===== src/rtl/fir_pkg.sv =====
// Shared definitions for the FIR front-end sequencer.
// Holds the sequencer state encoding, default widths/tap count and the
// fixed FIR latency (fir_tvalid -> matching fir_y_n valid).
package fir_pkg;

  typedef enum logic [1:0] {
    ST_INIT   = 2'b00,
    ST_IDLE   = 2'b01,
    ST_LOAD   = 2'b10,
    ST_STREAM = 2'b11
  } fir_state_e;

  localparam int X_N_SIZE_DEF     = 8;
  localparam int Y_N_SIZE_DEF     = 11;
  localparam int NBR_OF_TAPS_DEF  = 3;
  localparam int SETUP_CYCLES_DEF = 4;
  localparam int FIR_LAT          = 2;

endpackage


===== src/rtl/fir_seq_ctrl_if.sv =====
// Host word stream into the FIR sequencer.
// Ports (signals):
//   in_data    - host word (coefficient or sample)
//   in_is_coef - 1 = coefficient, 0 = sample
//   in_valid   - host word valid
//   in_ready   - sequencer accepts the word this cycle
// Handshake: a word transfers on every rising clk edge where in_valid and
// in_ready are both 1. The host may change in_data/in_is_coef freely while
// in_valid is 0; in_ready does not depend on in_valid.
interface fir_seq_ctrl_if
  import fir_pkg::*;
#(
  parameter int X_N_SIZE = X_N_SIZE_DEF
) ();

  logic [X_N_SIZE-1:0] in_data;
  logic                in_is_coef;
  logic                in_valid;
  logic                in_ready;

  modport master (output in_data, output in_is_coef, output in_valid, input in_ready);
  modport slave  (input in_data, input in_is_coef, input in_valid, output in_ready);

endinterface


===== src/rtl/fir_valid_delay.sv =====
// DEPTH-stage valid shift register with synchronous clear.
// Ports:
//   clk   - clock
//   clr_i - synchronous clear, empties every stage
//   in_i  - valid bit entering stage 0
//   out_o - valid bit leaving the last stage (in_i delayed DEPTH cycles)
//   any_o - 1 while any stage holds a pending valid
module fir_valid_delay
  import fir_pkg::*;
#(
  parameter int DEPTH = FIR_LAT
) (
  input  logic clk,
  input  logic clr_i,
  input  logic in_i,
  output logic out_o,
  output logic any_o
);

  logic [DEPTH-1:0] sr_q;
  logic [DEPTH-1:0] sr_d;

  // Shift written as a left shift so DEPTH=1 needs no special case.
  assign sr_d = (sr_q << 1) | DEPTH'(in_i);

  always_ff @(posedge clk) begin
    if (clr_i) sr_q <= '0;
    else       sr_q <= sr_d;
  end

  assign out_o = sr_q[DEPTH-1];
  assign any_o = |sr_q;

endmodule


===== src/rtl/fir_seq_ctrl.sv =====
// Front-end sequencer for the adaptive-coefficient FIR datapath.
// Turns a tagged host word stream into the FIR's raw control pins, covers the
// FIR's post-reset setup window and realigns y_n into a valid-qualified stream.
// Ports:
//   clk, rst_n     - clock, synchronous active-low reset
//   host           - host word stream (slave side of fir_seq_ctrl_if)
//   fir_x_n        - word to FIR x_n (holds when nothing accepted)
//   fir_tvalid     - sample strobe to FIR s_axis_fir_tvalid
//   fir_set_coeffs - coefficient shift strobe to FIR s_set_coeffs
//   fir_reset      - active-high FIR reset
//   fir_y_n        - FIR output
//   out_data       - filtered result, fir_y_n gated by out_valid (0 otherwise)
//   out_valid      - one pulse per sample, FIR_LAT cycles after fir_tvalid
//   coef_err       - sticky: a partial coefficient load was aborted by a sample
//   busy           - not IDLE, or results still in flight
//   dbg_state      - current sequencer state
module fir_seq_ctrl
  import fir_pkg::*;
#(
  parameter int X_N_SIZE     = X_N_SIZE_DEF,
  parameter int Y_N_SIZE     = Y_N_SIZE_DEF,
  parameter int NBR_OF_TAPS  = NBR_OF_TAPS_DEF,
  parameter int SETUP_CYCLES = SETUP_CYCLES_DEF,
  parameter int LAT          = FIR_LAT
) (
  input  logic                clk,
  input  logic                rst_n,
  fir_seq_ctrl_if.slave       host,
  output logic [X_N_SIZE-1:0] fir_x_n,
  output logic                fir_tvalid,
  output logic                fir_set_coeffs,
  output logic                fir_reset,
  input  logic [Y_N_SIZE-1:0] fir_y_n,
  output logic [Y_N_SIZE-1:0] out_data,
  output logic                out_valid,
  output logic                coef_err,
  output logic                busy,
  output fir_state_e          dbg_state
);

  localparam int CNT_W  = $clog2(NBR_OF_TAPS + 1);
  localparam int INIT_W = $clog2(SETUP_CYCLES + 1);

  fir_state_e          state_q, state_d;
  logic [CNT_W-1:0]    coef_cnt_q, coef_cnt_d, coef_cnt_inc;
  logic [INIT_W-1:0]   init_cnt_q, init_cnt_d;
  logic                coef_err_q, coef_err_d;
  logic                in_ready_q, in_ready_d;
  logic [X_N_SIZE-1:0] x_n_q, x_n_d;
  logic                tvalid_q, tvalid_d;
  logic                set_q, set_d;
  logic                fir_reset_q;
  logic                accept;
  logic                dly_out, dly_any;

  assign accept = host.in_valid & in_ready_q;

  // Saturating increment: the counter can never wrap past NBR_OF_TAPS.
  assign coef_cnt_inc = (coef_cnt_q == CNT_W'(NBR_OF_TAPS)) ? coef_cnt_q
                                                            : coef_cnt_q + CNT_W'(1);

  always_comb begin
    state_d    = state_q;
    coef_cnt_d = coef_cnt_q;
    init_cnt_d = init_cnt_q;
    coef_err_d = coef_err_q;

    unique case (state_q)
      ST_INIT: begin
        if (init_cnt_q == INIT_W'(SETUP_CYCLES - 1)) begin
          state_d    = ST_IDLE;
          init_cnt_d = '0;
        end else begin
          init_cnt_d = init_cnt_q + INIT_W'(1);
        end
      end
      // IDLE and STREAM react identically to an accepted word; a STREAM
      // cycle without one falls back to IDLE so the FIR sees a tvalid gap.
      ST_IDLE, ST_STREAM: begin
        if (accept) begin
          if (host.in_is_coef) begin
            if (NBR_OF_TAPS == 1) begin
              state_d    = ST_IDLE;
              coef_cnt_d = '0;
            end else begin
              state_d    = ST_LOAD;
              coef_cnt_d = CNT_W'(1);
            end
          end else begin
            state_d = ST_STREAM;
          end
        end else begin
          state_d = ST_IDLE;
        end
      end
      ST_LOAD: begin
        if (accept) begin
          if (host.in_is_coef) begin
            if (coef_cnt_inc == CNT_W'(NBR_OF_TAPS)) begin
              state_d    = ST_IDLE;
              coef_cnt_d = '0;
            end else begin
              coef_cnt_d = coef_cnt_inc;
            end
          end else begin
            // Sample interrupts a partial load: flag it, forward the sample.
            coef_err_d = 1'b1;
            coef_cnt_d = '0;
            state_d    = ST_STREAM;
          end
        end
      end
      default: state_d = ST_INIT;
    endcase

    in_ready_d = (state_d != ST_INIT);
    x_n_d      = accept ? host.in_data : x_n_q;
    set_d      = accept & host.in_is_coef;
    tvalid_d   = accept & ~host.in_is_coef;
  end

  always_ff @(posedge clk) begin
    if (!rst_n) begin
      state_q     <= ST_INIT;
      coef_cnt_q  <= '0;
      init_cnt_q  <= '0;
      coef_err_q  <= 1'b0;
      in_ready_q  <= 1'b0;
      x_n_q       <= '0;
      tvalid_q    <= 1'b0;
      set_q       <= 1'b0;
      fir_reset_q <= 1'b1;
    end else begin
      state_q     <= state_d;
      coef_cnt_q  <= coef_cnt_d;
      init_cnt_q  <= init_cnt_d;
      coef_err_q  <= coef_err_d;
      in_ready_q  <= in_ready_d;
      x_n_q       <= x_n_d;
      tvalid_q    <= tvalid_d;
      set_q       <= set_d;
      // FIR reset covers only the first cycle after rst_n release.
      fir_reset_q <= 1'b0;
    end
  end

  // Reset empties the result pipeline so no stale result can emerge.
  fir_valid_delay #(.DEPTH(LAT)) u_valid_delay (
    .clk   (clk),
    .clr_i (~rst_n),
    .in_i  (tvalid_q),
    .out_o (dly_out),
    .any_o (dly_any)
  );

  assign host.in_ready  = in_ready_q;
  assign fir_x_n        = x_n_q;
  assign fir_tvalid     = tvalid_q;
  assign fir_set_coeffs = set_q;
  assign fir_reset      = fir_reset_q;
  assign coef_err       = coef_err_q;
  assign out_valid      = dly_out;
  // y_n is only valid in the cycle the delayed strobe arrives, so it is
  // passed through in that cycle rather than registered a cycle late.
  assign out_data       = dly_out ? fir_y_n : '0;
  assign busy           = (state_q != ST_IDLE) | dly_any;
  assign dbg_state      = state_q;

endmodule


===== src/flat_wrapper.sv =====
// flat-port wrapper written by rule: the top's interface ports become plain ports
module fir_seq_ctrl_flat import fir_pkg::*;
#(
  parameter int X_N_SIZE     = X_N_SIZE_DEF,
  parameter int Y_N_SIZE     = Y_N_SIZE_DEF,
  parameter int NBR_OF_TAPS  = NBR_OF_TAPS_DEF,
  parameter int SETUP_CYCLES = SETUP_CYCLES_DEF,
  parameter int LAT          = FIR_LAT
)
  (clk, rst_n, fir_x_n, fir_tvalid, fir_set_coeffs, fir_reset, fir_y_n, out_data, out_valid, coef_err, busy, dbg_state, host_in_data, host_in_is_coef, host_in_valid, host_in_ready);
  fir_seq_ctrl_if #(.X_N_SIZE(X_N_SIZE)) host_i ();
  input  logic clk;
  input  logic rst_n;
  output logic [X_N_SIZE-1:0] fir_x_n;
  output logic fir_tvalid;
  output logic fir_set_coeffs;
  output logic fir_reset;
  input  logic [Y_N_SIZE-1:0] fir_y_n;
  output logic [Y_N_SIZE-1:0] out_data;
  output logic out_valid;
  output logic coef_err;
  output logic busy;
  output fir_state_e dbg_state;
  input wire logic [$bits(host_i.in_data)-1:0] host_in_data;
  input wire logic [$bits(host_i.in_is_coef)-1:0] host_in_is_coef;
  input wire logic [$bits(host_i.in_valid)-1:0] host_in_valid;
  output wire logic [$bits(host_i.in_ready)-1:0] host_in_ready;
  assign host_i.in_data = host_in_data;
  assign host_i.in_is_coef = host_in_is_coef;
  assign host_i.in_valid = host_in_valid;
  assign host_in_ready = host_i.in_ready;
  fir_seq_ctrl #(.X_N_SIZE(X_N_SIZE), .Y_N_SIZE(Y_N_SIZE), .NBR_OF_TAPS(NBR_OF_TAPS), .SETUP_CYCLES(SETUP_CYCLES), .LAT(LAT)) u_core (.clk(clk), .rst_n(rst_n), .host(host_i), .fir_x_n(fir_x_n), .fir_tvalid(fir_tvalid), .fir_set_coeffs(fir_set_coeffs), .fir_reset(fir_reset), .fir_y_n(fir_y_n), .out_data(out_data), .out_valid(out_valid), .coef_err(coef_err), .busy(busy), .dbg_state(dbg_state));
endmodule

===== config.mk =====
export PLATFORM = ihp-sg13g2
export DESIGN_NAME = fir_seq_ctrl_flat
export DESIGN_NICKNAME = d
export VERILOG_FILES = /design/src/rtl/fir_pkg.sv /design/src/rtl/fir_seq_ctrl_if.sv /design/src/rtl/fir_valid_delay.sv /design/src/rtl/fir_seq_ctrl.sv /design/src/flat_wrapper.sv
export SDC_FILE = /design/constraint.sdc
export NUM_CORES = 1
export LEC_CHECK = 0
export BUFFER_PORTS_ARGS = -buffer_cell sg13g2_buf_1
export CELL_PAD_IN_SITES_DETAIL_PLACEMENT = 1
export CELL_PAD_IN_SITES_GLOBAL_PLACEMENT = 1
export CORE_UTILIZATION = 36
export CTS_CLUSTER_SIZE = 6
export DETAILED_ROUTE_END_ITERATION = 10
export GPL_ROUTABILITY_DRIVEN = 0
export GPL_TIMING_DRIVEN = 0
export HOLD_SLACK_MARGIN = 0.08
export MAX_ROUTING_LAYER = Metal4
export PLACE_DENSITY = 0.92
export SYNTH_ARGS = -nofsm -noshare
export SYNTH_HDL_FRONTEND = slang
export SYNTH_HIERARCHICAL = 1
export SYNTH_SLANG_ARGS = --single-unit

===== constraint.sdc =====
create_clock -name clk -period 1.05 [get_ports clk]
set_input_delay 0.105 -clock clk [delete_from_list [all_inputs] [get_ports clk]]
set_output_delay 0.105 -clock clk [all_outputs]
set_load 0.005 [all_outputs]

# Word level (Yosys, flattened, before mapping)
# Index checks and enable logic that the tools add are counted.
# Widths: inputs -> output; s select.
op_classes:
  add_sub_neg: 2
  eq_ne: 10
  reduce_logical: 7
  mux: 17
  n_bitwise: 6
ops:
  columns: ["op", "count"]
  rows:
  - ["$mux 2", 11]
  - ["$mux 11", 1]
  - ["$eq 2x2->1 const B", 4]
  - ["$ne 2x1->1 const B", 3]
  - ["$pmux 2 s3", 1]
  - ["$pmux 2 s2", 1]
  - ["$reduce_and 4->1", 1]
  - ["$reduce_bool 2->1", 2]
  - ["$reduce_or 2->1", 2]
  - ["$add 3x1->3 const B", 1]
  - ["$and 1x1->1", 3]
  - ["$eq 3x2->1 const B", 1]
  - ["$mux 3", 1]
  - ["$reduce_and 3->1", 1]
  - ["$add 2x1->2 const B", 1]
  - ["$eq 2x1->1 const B", 1]
  - ["$logic_not 2->1", 1]
  - ["$mux 1", 2]
  - ["$ne 2x2->1 const B", 1]
  - ["$or 2x1->2", 1]
  - ["$not 1->1", 1]
  - ["$or 1x1->1", 1]
totals:
  regBits: 22
  word_cells: 52
  inputBits: 23

# Depth between registers and ports, before layout
# Gate-level depths: netlist of run 1.
logic_depth:
  word_depth: 8
  ltp_mapped: 5

# Cells and area by module
# The synthesis of run 1 kept the hierarchy.
by_module_without_submodules:
  columns: ["mod", "n_inst", "area_each_um2", "seq_area_each_um2", "cells_per_inst"]
  rows:
  - ["fir_seq_ctrl", 1, 1709.2, 979.8, 99]
  - ["fir_valid_delay", 1, 132.5, 98.0, 6]

# Worst setup path after synthesis of run 1
# No wires, ideal clock.
synth_timing:
  kind: "flip-flop to flip-flop"
  start: "register u_core.state_q[0] (netlist: u_core/dbg_state[0])"
  end: "register u_core.in_ready_q (netlist: u_core/host.in_ready)"
  required_ps: 925
  t_arrival_ps: 613
  stages_incl_launch_ff: 5
  slack_ps: 312
  setup_ps: 125
  cell_sequence: "dfrbpq_1 > nor2_2 > nand3_1 > or2_1 > a21oi_1"
synth_between:
  elab_chain_cells: 5
synth_rtl:
  columns: ["item", "line", "source"]
  rows:
  - ["from (decl)", "fir_seq_ctrl.sv:44", "fir_state_e state_q, state_d;"]
  - ["from (signal assigned)", "fir_seq_ctrl.sv:134", "state_q <= state_d;"]
  - ["$mux 2", "fir_seq_ctrl.sv:99", "if (coef_cnt_inc == CNT_W'(NBR_OF_TAPS)) begin"]
  - ["$mux 2", "fir_seq_ctrl.sv:98", "if (host.in_is_coef) begin"]
  - ["$mux 2", "fir_seq_ctrl.sv:97", "if (accept) begin"]
  - ["$pmux 2 s3 (*)", "fir_seq_ctrl.sv:68", "unique case (state_q)"]
  - ["$reduce_bool 2->1 (*)", "fir_seq_ctrl.sv:116", "in_ready_d = (state_d != ST_INIT);"]
  - ["to (signal assigned)", "fir_seq_ctrl.sv:138", "in_ready_q <= in_ready_d;"]
  - ["to (decl)", "fir_seq_ctrl.sv:48", "logic in_ready_q, in_ready_d;"]
# Every way passes the cells marked *; elsewhere a longest branch is shown, timed or not.
# A chain may end at the register's enable or synchronous reset.

# Worst setup path after layout of run 1
layout_timing:
  start: "register u_core.u_valid_delay.sr_q[1]"
  end: "output port out_data[7]"
layout_between:
  elab_chain_cells: 1
layout_rtl:
  columns: ["item", "line", "source"]
  rows:
  - ["from (decl)", "fir_valid_delay.sv:20", "logic [DEPTH-1:0] sr_q;"]
  - ["from (signal assigned)", "fir_valid_delay.sv:28", "else sr_q <= sr_d;"]
  - ["$mux 11", "fir_seq_ctrl.sv:165", "assign out_data = dly_out ? fir_y_n : '0;"]
  - ["to (decl)", "flat_wrapper.sv:19", "output logic [Y_N_SIZE-1:0] out_data;"]
# No other way between the ends.

==> flow_summary_export.csv, run 1 <==
group,metric,value,unit
routing,post_drt_wl_per_cell,24.2,um
grt,overflow,0,
floorplanning,num_rows,18,
min_path,hold_path_class,"in -> reg",
worst_setup_path,r2r-start,"u_core/host.in_ready",
clock_tree,tritoncts,"built",
power,p_leak,132,nW
final_layout,layout.nets,214,
routing,postRouteWirelength,4630,um
grt,grt_pass1_wl,7100,um
timing,fmax,1.06,GHz
synthesis,syn_inst,105,
synthesis,synthFlopType,"dfrbpq_1",
final_layout,stdcell_area,2540,sq um
timing,drv_fanout,0,
synthesis,synthTopCellsByArea,"dfrbpq_1, nand2_1, a21oi_1, and2_1, and3_1",
floorplanning,io_pins,51,
routing,drt.antenna.violating_nets,0,
place,place_inst,179,
synthesis,ys_seq_area_share,58.5,%
worst_setup_path,start_kind,"flop",
timing,rsz0062_at_grt,"no",
synthesis,synth_top_area_share,58.5,%
power,vdd_ir_drop_max,0.00902,V
clock_tree,cts-root-buf,"buf_4",
run,cap_violations,0,
floorplanning,fp.dieArea,11300,sq um
floorplanning,tap_cells,0,
synthesis,avgSynthCellArea,17.5,sq um
final_layout,fin_cells,191,
worst_setup_path,endpoint,"out_data[7]",
place,place_area,2380,sq um
floorplanning,core_area,4830,sq um
timing,setup_viol,0,
timing,finalSetupTns,0,ns
timing,finalCriticalPeriod,0.943,ns
floorplanning,fp.dieH,107,um
grt,grt_max_degree,11,
worst_setup_path,ff2ff_path_depth,6,
timing,finalHoldViolCount,0,
synthesis,ys.warnings.count,5,
final_layout,final_cell_mix,"buf_1, dfrbpq_1, tiehi",
final_layout,diodes,0,
clock_tree,clock_sinks,22,
worst_setup_path,reg2reg_slack,0.15,ns
clock_tree,insertion_delay,0.19,ns
power,p_per_area,654,nW/um^2
timing,period_share,89.8,%
timing,slew_headroom,92.6,%
status,status,"finished, final reports clean",
worst_setup_path,critPathLaunch,"u_core/u_valid_delay/sr_q[1]",
synthesis,yosysUniqueCellTypes,27,
clock_tree,cts_buffers,5,
floorplanning,fp.dieW,107,um
timing,drv_slew,0,
final_layout,layout_commonest_cell,"buf_1",
synthesis,syn_area,1840,sq um
clock_tree,clk_pin_slew,0.04,ns
routing,vias_per_cell,4.87,
routing,drt_iter0_drc,54,
worst_setup_path,path_max_fanout,8,
worst_setup_path,r2r_end,"u_core/fir_x_n[3]",
worst_setup_path,endpoint_kind,"output port",
floorplanning,start_util,38.1,%
final_layout,layout-drive-gt1-share,6.81,%
clock_tree,htreeDepth,2,
final_layout,area_growth,37.7,%
routing,num_vias,931,
place,dp.final_hpwl,3870,um
worst_setup_path,arrival,0.84,ns
timing,skew,0.00491,ns
grt,antenna_found_initial,0,
clock_tree,cts_max_path_buffers,2,
clock_tree,cts_setup_buffers,0,
routing,post-route-drc-count,0,
synthesis,ys_ff_latch,22,
grt,grt.total_usage,8.49,%
synthesis,yosysTopAreaCell,"dfrbpq_1",
grt,grt_pass1_vias,975,
timing,tightestPinTransition,0.187,ns
place,io_buffers,50,
worst_setup_path,crit_type,"reg -> out",
routing,dr.pass1.iters,4,
worst_setup_path,critPathRequiredTime,0.94,ns
[cells in the mapped netlist (2+ instances only)]
| library cell | instances |
|---|---|
| inv_1 | 2 |
| nor2b_1 | 4 |
| nand2_1 | 19 |
| tiehi | 2 |
| nor2_1 | 3 |
| o21ai_1 | 3 |
| nand2b_1 | 2 |
| or2_1 | 2 |
| and3_1 | 3 |
| a21oi_1 | 13 |
| and2_1 | 13 |
| nand3_1 | 3 |
| dfrbpq_1 | 22 |
[state kept, by name, indices dropped and copies added (netlist names)]
| name | count |
|---|---|
| u_core/coef_cnt_q | 2 |
| u_core/init_cnt_q | 3 |
| u_core/fir_set_coeffs | 1 |
| u_core/host.in_ready | 1 |
| u_core/fir_reset | 1 |
| u_core/fir_x_n | 8 |
| u_core/coef_err | 1 |
| u_core/fir_tvalid | 1 |
| u_core/u_valid_delay/sr_q | 2 |
| u_core/dbg_state | 2 |
[critical path, stage by stage, from the launching register on]
cell and delay [ns]:
dfrbpq_1 0.20, buf_1 0.10, buf_1 0.15, and2_1 0.12
buf_1 0.08
[how the worst min path moves through the flow]
| stage | start | to | cells past startpoint |
|---|---|---|---|
| 6_report | host_in_data[6] | u_core/fir_x_n[6] | 3 |
| 5_1_grt | host_in_data[6] | u_core/fir_x_n[6] | 3 |
| 4_1_cts | host_in_data[1] | u_core/fir_x_n[1] | 3 |
| 3_5_place_dp | u_core/fir_tvalid | u_core/u_valid_delay/sr_q[0] | 1 |
| 3_3_place_gp | u_core/fir_tvalid | u_core/u_valid_delay/sr_q[0] | 1 |
| 2_1_floorplan | host_in_is_coef | u_core/fir_tvalid | 1 |
[through the flow]
stage | setup slack [ns] | total power (W) | util (%) | hold WS [ns]
after global placement | 0.243 | 0.00128 | 48.6 | 0.259
after CTS | 0.0665 | 0.00166 | 51.6 | 0.0819
after floorplan | 0.312 | 0.00124 | - | 0.164
final | 0.107 | 0.00166 | 52.5 | 0.0884
after detailed placement | 0.0832 | 0.00129 | 49.2 | 0.266
after global routing | 0.00951 | 0.00173 | 52.5 | 0.0847
[layer usage]
metal | GRT usage [%] | wire length, um
Metal4 | 0 | 42
Metal2 | 17.0 | 2610
Metal5 | - | 0
Metal3 | 8.47 | 1980
[final cells by class]
type / instances / area (sq um)
tie cells: 22 / 160
inverters: 2 / 10.9
multi-input cells: 75 / 684
flip-flops and latches: 22 / 1080
repair buffers: 59 / 466
plain buffers: 4 / 54.4
fillers: 362 / 2300
clock inverters: 2 / 10.9
clock buffers: 5 / 72.6
[logic make-up after synthesis]
group / Yosys count / synth area share (%)
compound gates: 18 / 9.36
xor+xnor: 2 / 1.58
buf+inv: 6 / 3.55
flops: 22 / 58.5
other cells: 2 / 0.788
simple gates: 55 / 26.2
[what timing repair did]
item                       CTS  global route
setup endpoints to repair    0             2
gates resized for setup      0             1
hold endpoints to repair     2             2
hold buffers                 2             2
[power breakdown]
part	internal, W	switching (W)
clock	0.000181	0.000186
combinational	0.0000518	0.0000604
sequential	0.00116	0.0000140
total	0.00140	0.000260
Power figures use the tool's default switching activity.
==> run 2, diff against run 1 <==
Settings changed: CTS_CLUSTER_DIAMETER set to 150.
Clock period 1.05 ns to 0.9 ns, I/O delays scaled along.
==> run 2 against run 1 <==
Against the previous run: first-iteration DRC count up 3.7%; sequential share of layout area down 1.4 points; cell count rose by 2.1%; via count grew 2.3%; largest cell class unchanged; largest power group unchanged; power increased by 17%; critical path depth grew 2; critical path type is now reg -> reg.
==> flow_summary_export.csv, run 2 (synthesis gave the netlist of run 1 again) <==
group,metric,value,unit
timing,skew,0.00414,ns
worst_setup_path,endpoint_kind,"flop",
final_layout,largest_reg_flops,8,
timing,slew_headroom,92.6,%
clock_tree,clk_pin_slew,0.04,ns
floorplanning,core_area,4830,sq um
power,vdd_ir_drop_max,0.00794,V
clock_tree,cts-root-buf,"buf_4",
worst_setup_path,critPathRequiredTime,0.96,ns
power,p_sw,0.000301,W
grt,grt.total_usage,8.72,%
min_path,min_from,"rst_n",
worst_setup_path,reg2reg_slack,0.08,ns
worst_setup_path,r2r-start,"u_core/host.in_ready",
power,power.share.clock,21.9,%
clock_tree,clock_sinks,22,
timing,fmax,1.22,GHz
grt,grt_pass1_wl,7290,um
floorplanning,start_util,38.1,%
timing,tightestPinTransition,0.185,ns
routing,drt.antenna.violating_nets,0,
routing,post-route-drc-count,0,
routing,vias_per_cell,4.88,
power,p_leak,128,nW
worst_setup_path,start_kind,"flop",
grt,grt_pass1_vias,995,
worst_setup_path,crit_slowest_cell,"dfrbpq_2",
grt,antenna_found_initial,0,
clock_tree,cts_buffers,5,
min_path,hold_path_class,"in -> reg",
power,p_seq_share,70.7,%
timing,setup_viol,0,
min_path,whs_path_depth,2,
timing,period_share,90.9,%
worst_setup_path,path_cells,"and2_1 > buf_4 > buf_8 > buf_8 > nand2_1 > a21oi_1",
worst_setup_path,path_max_fanout,8,
place,dp.final_hpwl,3870,um
min_path,hold_path_end,"u_core/coef_cnt_q[0]",
routing,postRouteWirelength,4790,um
final_layout,diodes,0,
worst_setup_path,crit_buf_inv,3,
clock_tree,htreeDepth,2,
floorplanning,io_pins,51,
worst_setup_path,r2r_end,"u_core/fir_x_n[3]",
final_layout,area_growth,43.1,%
run,cap_violations,0,
timing,drv_slew,0,
grt,grt_max_degree,11,
final_layout,final_cell_mix,"buf_1, tiehi, nand2_1, dfrbpq_1, and2_1",
final_layout,layout_commonest_cell,"buf_1",
clock_tree,cts_max_path_buffers,2,
clock_tree,tritoncts,"built",
power,p_per_area,739,nW/um^2
timing,drv_fanout,0,
grt,overflow,0,
worst_setup_path,crit_path_max_incr_delay,0.20,ns
power,sw_frac_of_total,15.5,%
clock_tree,insertion_delay,0.19,ns
worst_setup_path,cp_common_cell,"buf_8",
status,status,"finished, final reports clean",
routing,dr.pass1.iters,4,
final_layout,layout.nets,218,
floorplanning,fp.dieH,107,um
worst_setup_path,crit_type,"reg -> reg",
floorplanning,fp.dieArea,11300,sq um
final_layout,layout-drive-gt1-share,9.23,%
power,power.internal,0.00164,W
timing,finalCriticalPeriod,0.818,ns
routing,topRoutingLayerUsed,"Metal4",
floorplanning,tap_cells,0,
timing,hold_slack,0.0959,ns
routing,wl_metal2,2710,um
timing,finalSetupTns,0,ns
floorplanning,fp.dieW,107,um
routing,wl_metal3,2000,um
routing,drt_iter0_drc,56,
timing,finalHoldViolCount,0,
place,io_buffers,50,
routing,post_drt_wl_per_cell,24.6,um
worst_setup_path,ff2ff_path_depth,6,
worst_setup_path,arrival,0.88,ns
power,power.share.combinational,7.4,%
routing,num_vias,952,
worst_setup_path,crit_family,"buffers and inverters",
routing,metal4_length,86,um
floorplanning,num_rows,18,
## run 2: worst max path at each step
stage | start | end | slack, ns | cells past startpoint
floorplan | u_core/dbg_state[0] | u_core/host.in_ready | 0.16 | 4
global placement | u_core/dbg_state[0] | u_core/host.in_ready | 0.09 | 4
detailed placement | u_core/host.in_ready | u_core/fir_x_n[7] | -0.07 | 6
CTS | u_core/u_valid_delay/sr_q[1] | out_data[0] | 0.01 | 3
global route | u_core/host.in_ready | u_core/dbg_state[1] | -0.008 | 4
finish | u_core/host.in_ready | u_core/fir_x_n[3] | 0.08 | 6
## run 2: cell type report
class | instances | area [sq um]
fill | 358 | 2200
sequential | 22 | 1080
multi-input combinational | 75 | 689
timing repair buffer | 64 | 561
tie | 22 | 160
clock buffer | 5 | 72.6
buffer | 3 | 47.2
clock inverter | 2 | 10.9
inverter | 2 | 10.9
## run 2: per-stage QoR
step / total power, W / std cells / util [%] / worst slack, ns / cell area, sq um
global placement: 0.00150 / 175 / 48.6 / 0.0933 / 2350
finish: 0.00195 / 195 / 54.5 / 0.0822 / 2630
detailed placement: 0.00151 / 179 / 49.2 / -0.0668 / 2380
global route: 0.00203 / 195 / 54.5 / -0.00846 / 2630
CTS: 0.00196 / 194 / 53.8 / 0.0125 / 2600
floorplan: 0.00145 / 125 / - / 0.162 / 1990
## run 2: per-layer routing
layer,GRT usage (%),vias up
Metal1,-,518
Metal2,17.7,417
Metal3,8.54,17
Metal4,0,0
Metal5,-,-
## run 2: repair_timing
action / 4_1_cts / 5_1_grt
pin swaps: 0 / 1
endpoints found under the hold margin: 8 / 0
setup buffers: 0 / 1
hold buffers: 8 / 0
endpoints found under the setup margin: 8 / 20
resized for setup: 2 / 7
## run 2: power groups by stage
stage	registers [W]	logic, W	clock network, W
5_1_grt	0.00138	0.000162	0.000490
6_report	0.00138	0.000144	0.000425
3_3_place_gp	0.00139	0.000106	0
3_5_place_dp	0.00139	0.000119	0
4_1_cts	0.00137	0.000142	0.000443
2_1_floorplan	0.00139	0.0000600	0
==> run 3, diff against run 2 <==
Settings changed: CORE_UTILIZATION 36 to 39, PLACE_DENSITY 0.92 to 0.95.
Clock period 0.9 ns to 1 ns, I/O delays scaled along.
==> run 3 against run 2 <==
Against the previous run: critical path depth shrank 2; largest power group unchanged; clock power shrank 30%; global-route usage grew 0.66 points; utilization grew 5.9 points; fmax shrank 14%; worst setup slack lost 0.037 ns; die area shrank 5.2%; highest routed layer unchanged; critical path type unchanged; cell area grew 0.41%; largest cell class unchanged.
==> flow_summary_export.csv, run 3 (synthesis gave the netlist of run 1 again) <==
group,metric,value,unit
status,status,"finished, final reports clean",
final_layout,layout.nets,222,
timing,finalSetupTns,0,ns
final_layout,register_area,1080,sq um
place,place_inst,179,
timing,setup_viol,0,
routing,post-route-drc-count,0,
floorplanning,fp.dieH,104,um
timing,drv_slew,0,
clock_tree,clk_pin_slew,0.07,ns
floorplanning,fp.dieW,104,um
clock_tree,cts_buffers,5,
routing,num_vias,1008,
floorplanning,num_rows,17,
floorplanning,io_pins,51,
place,io_buffers,50,
worst_setup_path,arrival,1.04,ns
grt,overflow,0,
floorplanning,tap_cells,0,
routing,wl_metal2,3030,um
power,p_seq_share,73.8,%
timing,period_share,95.4,%
final_layout,final_cell_mix,"buf_1, tiehi, dfrbpq_1",
worst_setup_path,r2r-start,"u_core/dbg_state[0]",
worst_setup_path,start_kind,"flop",
routing,drt_iter0_drc,55,
worst_setup_path,path_max_fanout,8,
power,p_per_area,631,nW/um^2
clock_tree,cts-root-buf,"buf_2",
timing,setup_ws,0.0457,ns
worst_setup_path,critPathRequiredTime,1.08,ns
worst_setup_path,ff2ff_path_depth,4,
run,cap_violations,0,
power,p_leak,99.9,nW
place,pre_cts_slack,0.0480,ns
power,power.share.clock,17.8,%
grt,grt_pass1_wl,7640,um
power,p_sw,0.000276,W
power,power.internal,0.00139,W
routing,drt.antenna.violating_nets,0,
worst_setup_path,r2r_end,"u_core/dbg_state[0]",
final_layout,area_growth,43.6,%
worst_setup_path,endpoint_kind,"flop",
grt,grt_pass1_vias,1040,
floorplanning,start_util,42.0,%
power,sw_frac_of_total,16.5,%
final_layout,largest_reg_flops,8,
clock_tree,cts_max_path_buffers,2,
timing,skew,0.00760,ns
timing,slew_headroom,92.2,%
routing,metal4_length,96,um
routing,vias_per_cell,5.07,
timing,finalCriticalPeriod,0.954,ns
final_layout,layout-drive-gt1-share,8.04,%
routing,dr.pass1.iters,4,
timing,finalHoldViolCount,0,
timing,tightestPinTransition,0.195,ns
worst_setup_path,reg2reg_slack,0.05,ns
grt,antenna_found_initial,0,
power,power.share.combinational,8.4,%
final_layout,fin_cells,199,
routing,postRouteWirelength,5180,um
clock_tree,clock_sinks,22,
floorplanning,core_area,4380,sq um
clock_tree,htreeDepth,2,
floorplanning,fp.dieArea,10800,sq um
grt,grt_max_degree,11,
place,dp.final_hpwl,3790,um
power,vdd_ir_drop_max,0.00327,V
final_layout,diodes,0,
routing,post_drt_wl_per_cell,26.0,um
grt,grt.total_usage,9.37,%
timing,drv_fanout,0,
final_layout,multi_input_area,684,sq um
routing,wl_metal3,2050,um
worst_setup_path,critPathLaunch,"u_core/dbg_state[0]",
clock_tree,tritoncts,"built",
timing,fmax,1.05,GHz
clock_tree,insertion_delay,0.21,ns
final_layout,layout_commonest_cell,"buf_1",
min_path,hold_path_class,"in -> reg",
worst_setup_path,endpoint,"u_core/dbg_state[0]",
final_layout,fill_cells,315,
worst_setup_path,crit_type,"reg -> reg",
[run 3: cell count changes in the layout (fill, tap and decap cells not counted), sizes merged]
cell         previous run  this run
dlygate4sd3             8        12
[run 3: power groups by stage]
| stage | clock network [W] | registers (W) | logic (W) |
|---|---|---|---|
| CTS | 0.000305 | 0.00123 | 0.000122 |
| global placement | 0 | 0.00125 | 0.0000956 |
| global route | 0.000347 | 0.00123 | 0.000156 |
| detailed placement | 0 | 0.00125 | 0.000105 |
| floorplan | 0 | 0.00125 | 0.0000540 |
| finish | 0.000297 | 0.00123 | 0.000140 |
[run 3: per-stage QoR]
stage               total power (W)  util, %  hold WS [ns]  cell area [sq um]
floorplan                   0.00130        -         0.159               1990
global placement            0.00135     53.6         0.260               2350
detailed placement          0.00136     54.3         0.266               2380
CTS                         0.00166     58.2        0.0851               2550
global route                0.00173     60.4         0.124               2650
finish                      0.00167     60.4         0.133               2650
[run 3: critical path, cell delays in order (launching register included)]
cell and delay, ns:
dfrbpq_1 0.27, nor2_2 0.15, nand3_1 0.16, or2_1 0.16, a21oi_1 0.08
[run 3: worst min-delay path by stage]
stage,start,slack [ns],depth (start not counted),to
floorplan,host_in_is_coef,0.16,1,u_core/fir_tvalid
global placement,u_core/fir_tvalid,0.26,1,u_core/u_valid_delay/sr_q[0]
detailed placement,u_core/fir_tvalid,0.27,1,u_core/u_valid_delay/sr_q[0]
CTS,rst_n,0.09,2,u_core/coef_cnt_q[0]
global route,host_in_is_coef,0.12,2,u_core/fir_tvalid
finish,host_in_is_coef,0.13,2,u_core/fir_tvalid
[run 3: cell type report]
cell class              instances  area share (%)
plain buffers                   4            2.06
repair buffers                 67            22.6
tie cells                      22            6.04
clock buffers                   5            1.71
multi-input cells              75            25.9
inverters                       2           0.412
clock inverters                 2           0.412
flip-flops and latches         22            40.9
[run 3: layer usage]
layer	GRT usage, %	vias to the layer above	share of wire (%)
Metal5	-	-	0
Metal4	0	0	1.9
Metal3	9.16	23	40
Metal2	19.0	459	59
Metal1	-	526	-
[run 3: timing repair]
| action | in CTS | in global routing |
|---|---|---|
| endpoints found under the hold margin | 7 | 4 |
| gates resized for setup | 0 | 4 |
| hold buffers | 7 | 5 |
| setup buffers | 0 | 0 |
| setup endpoints to repair | 0 | 16 |
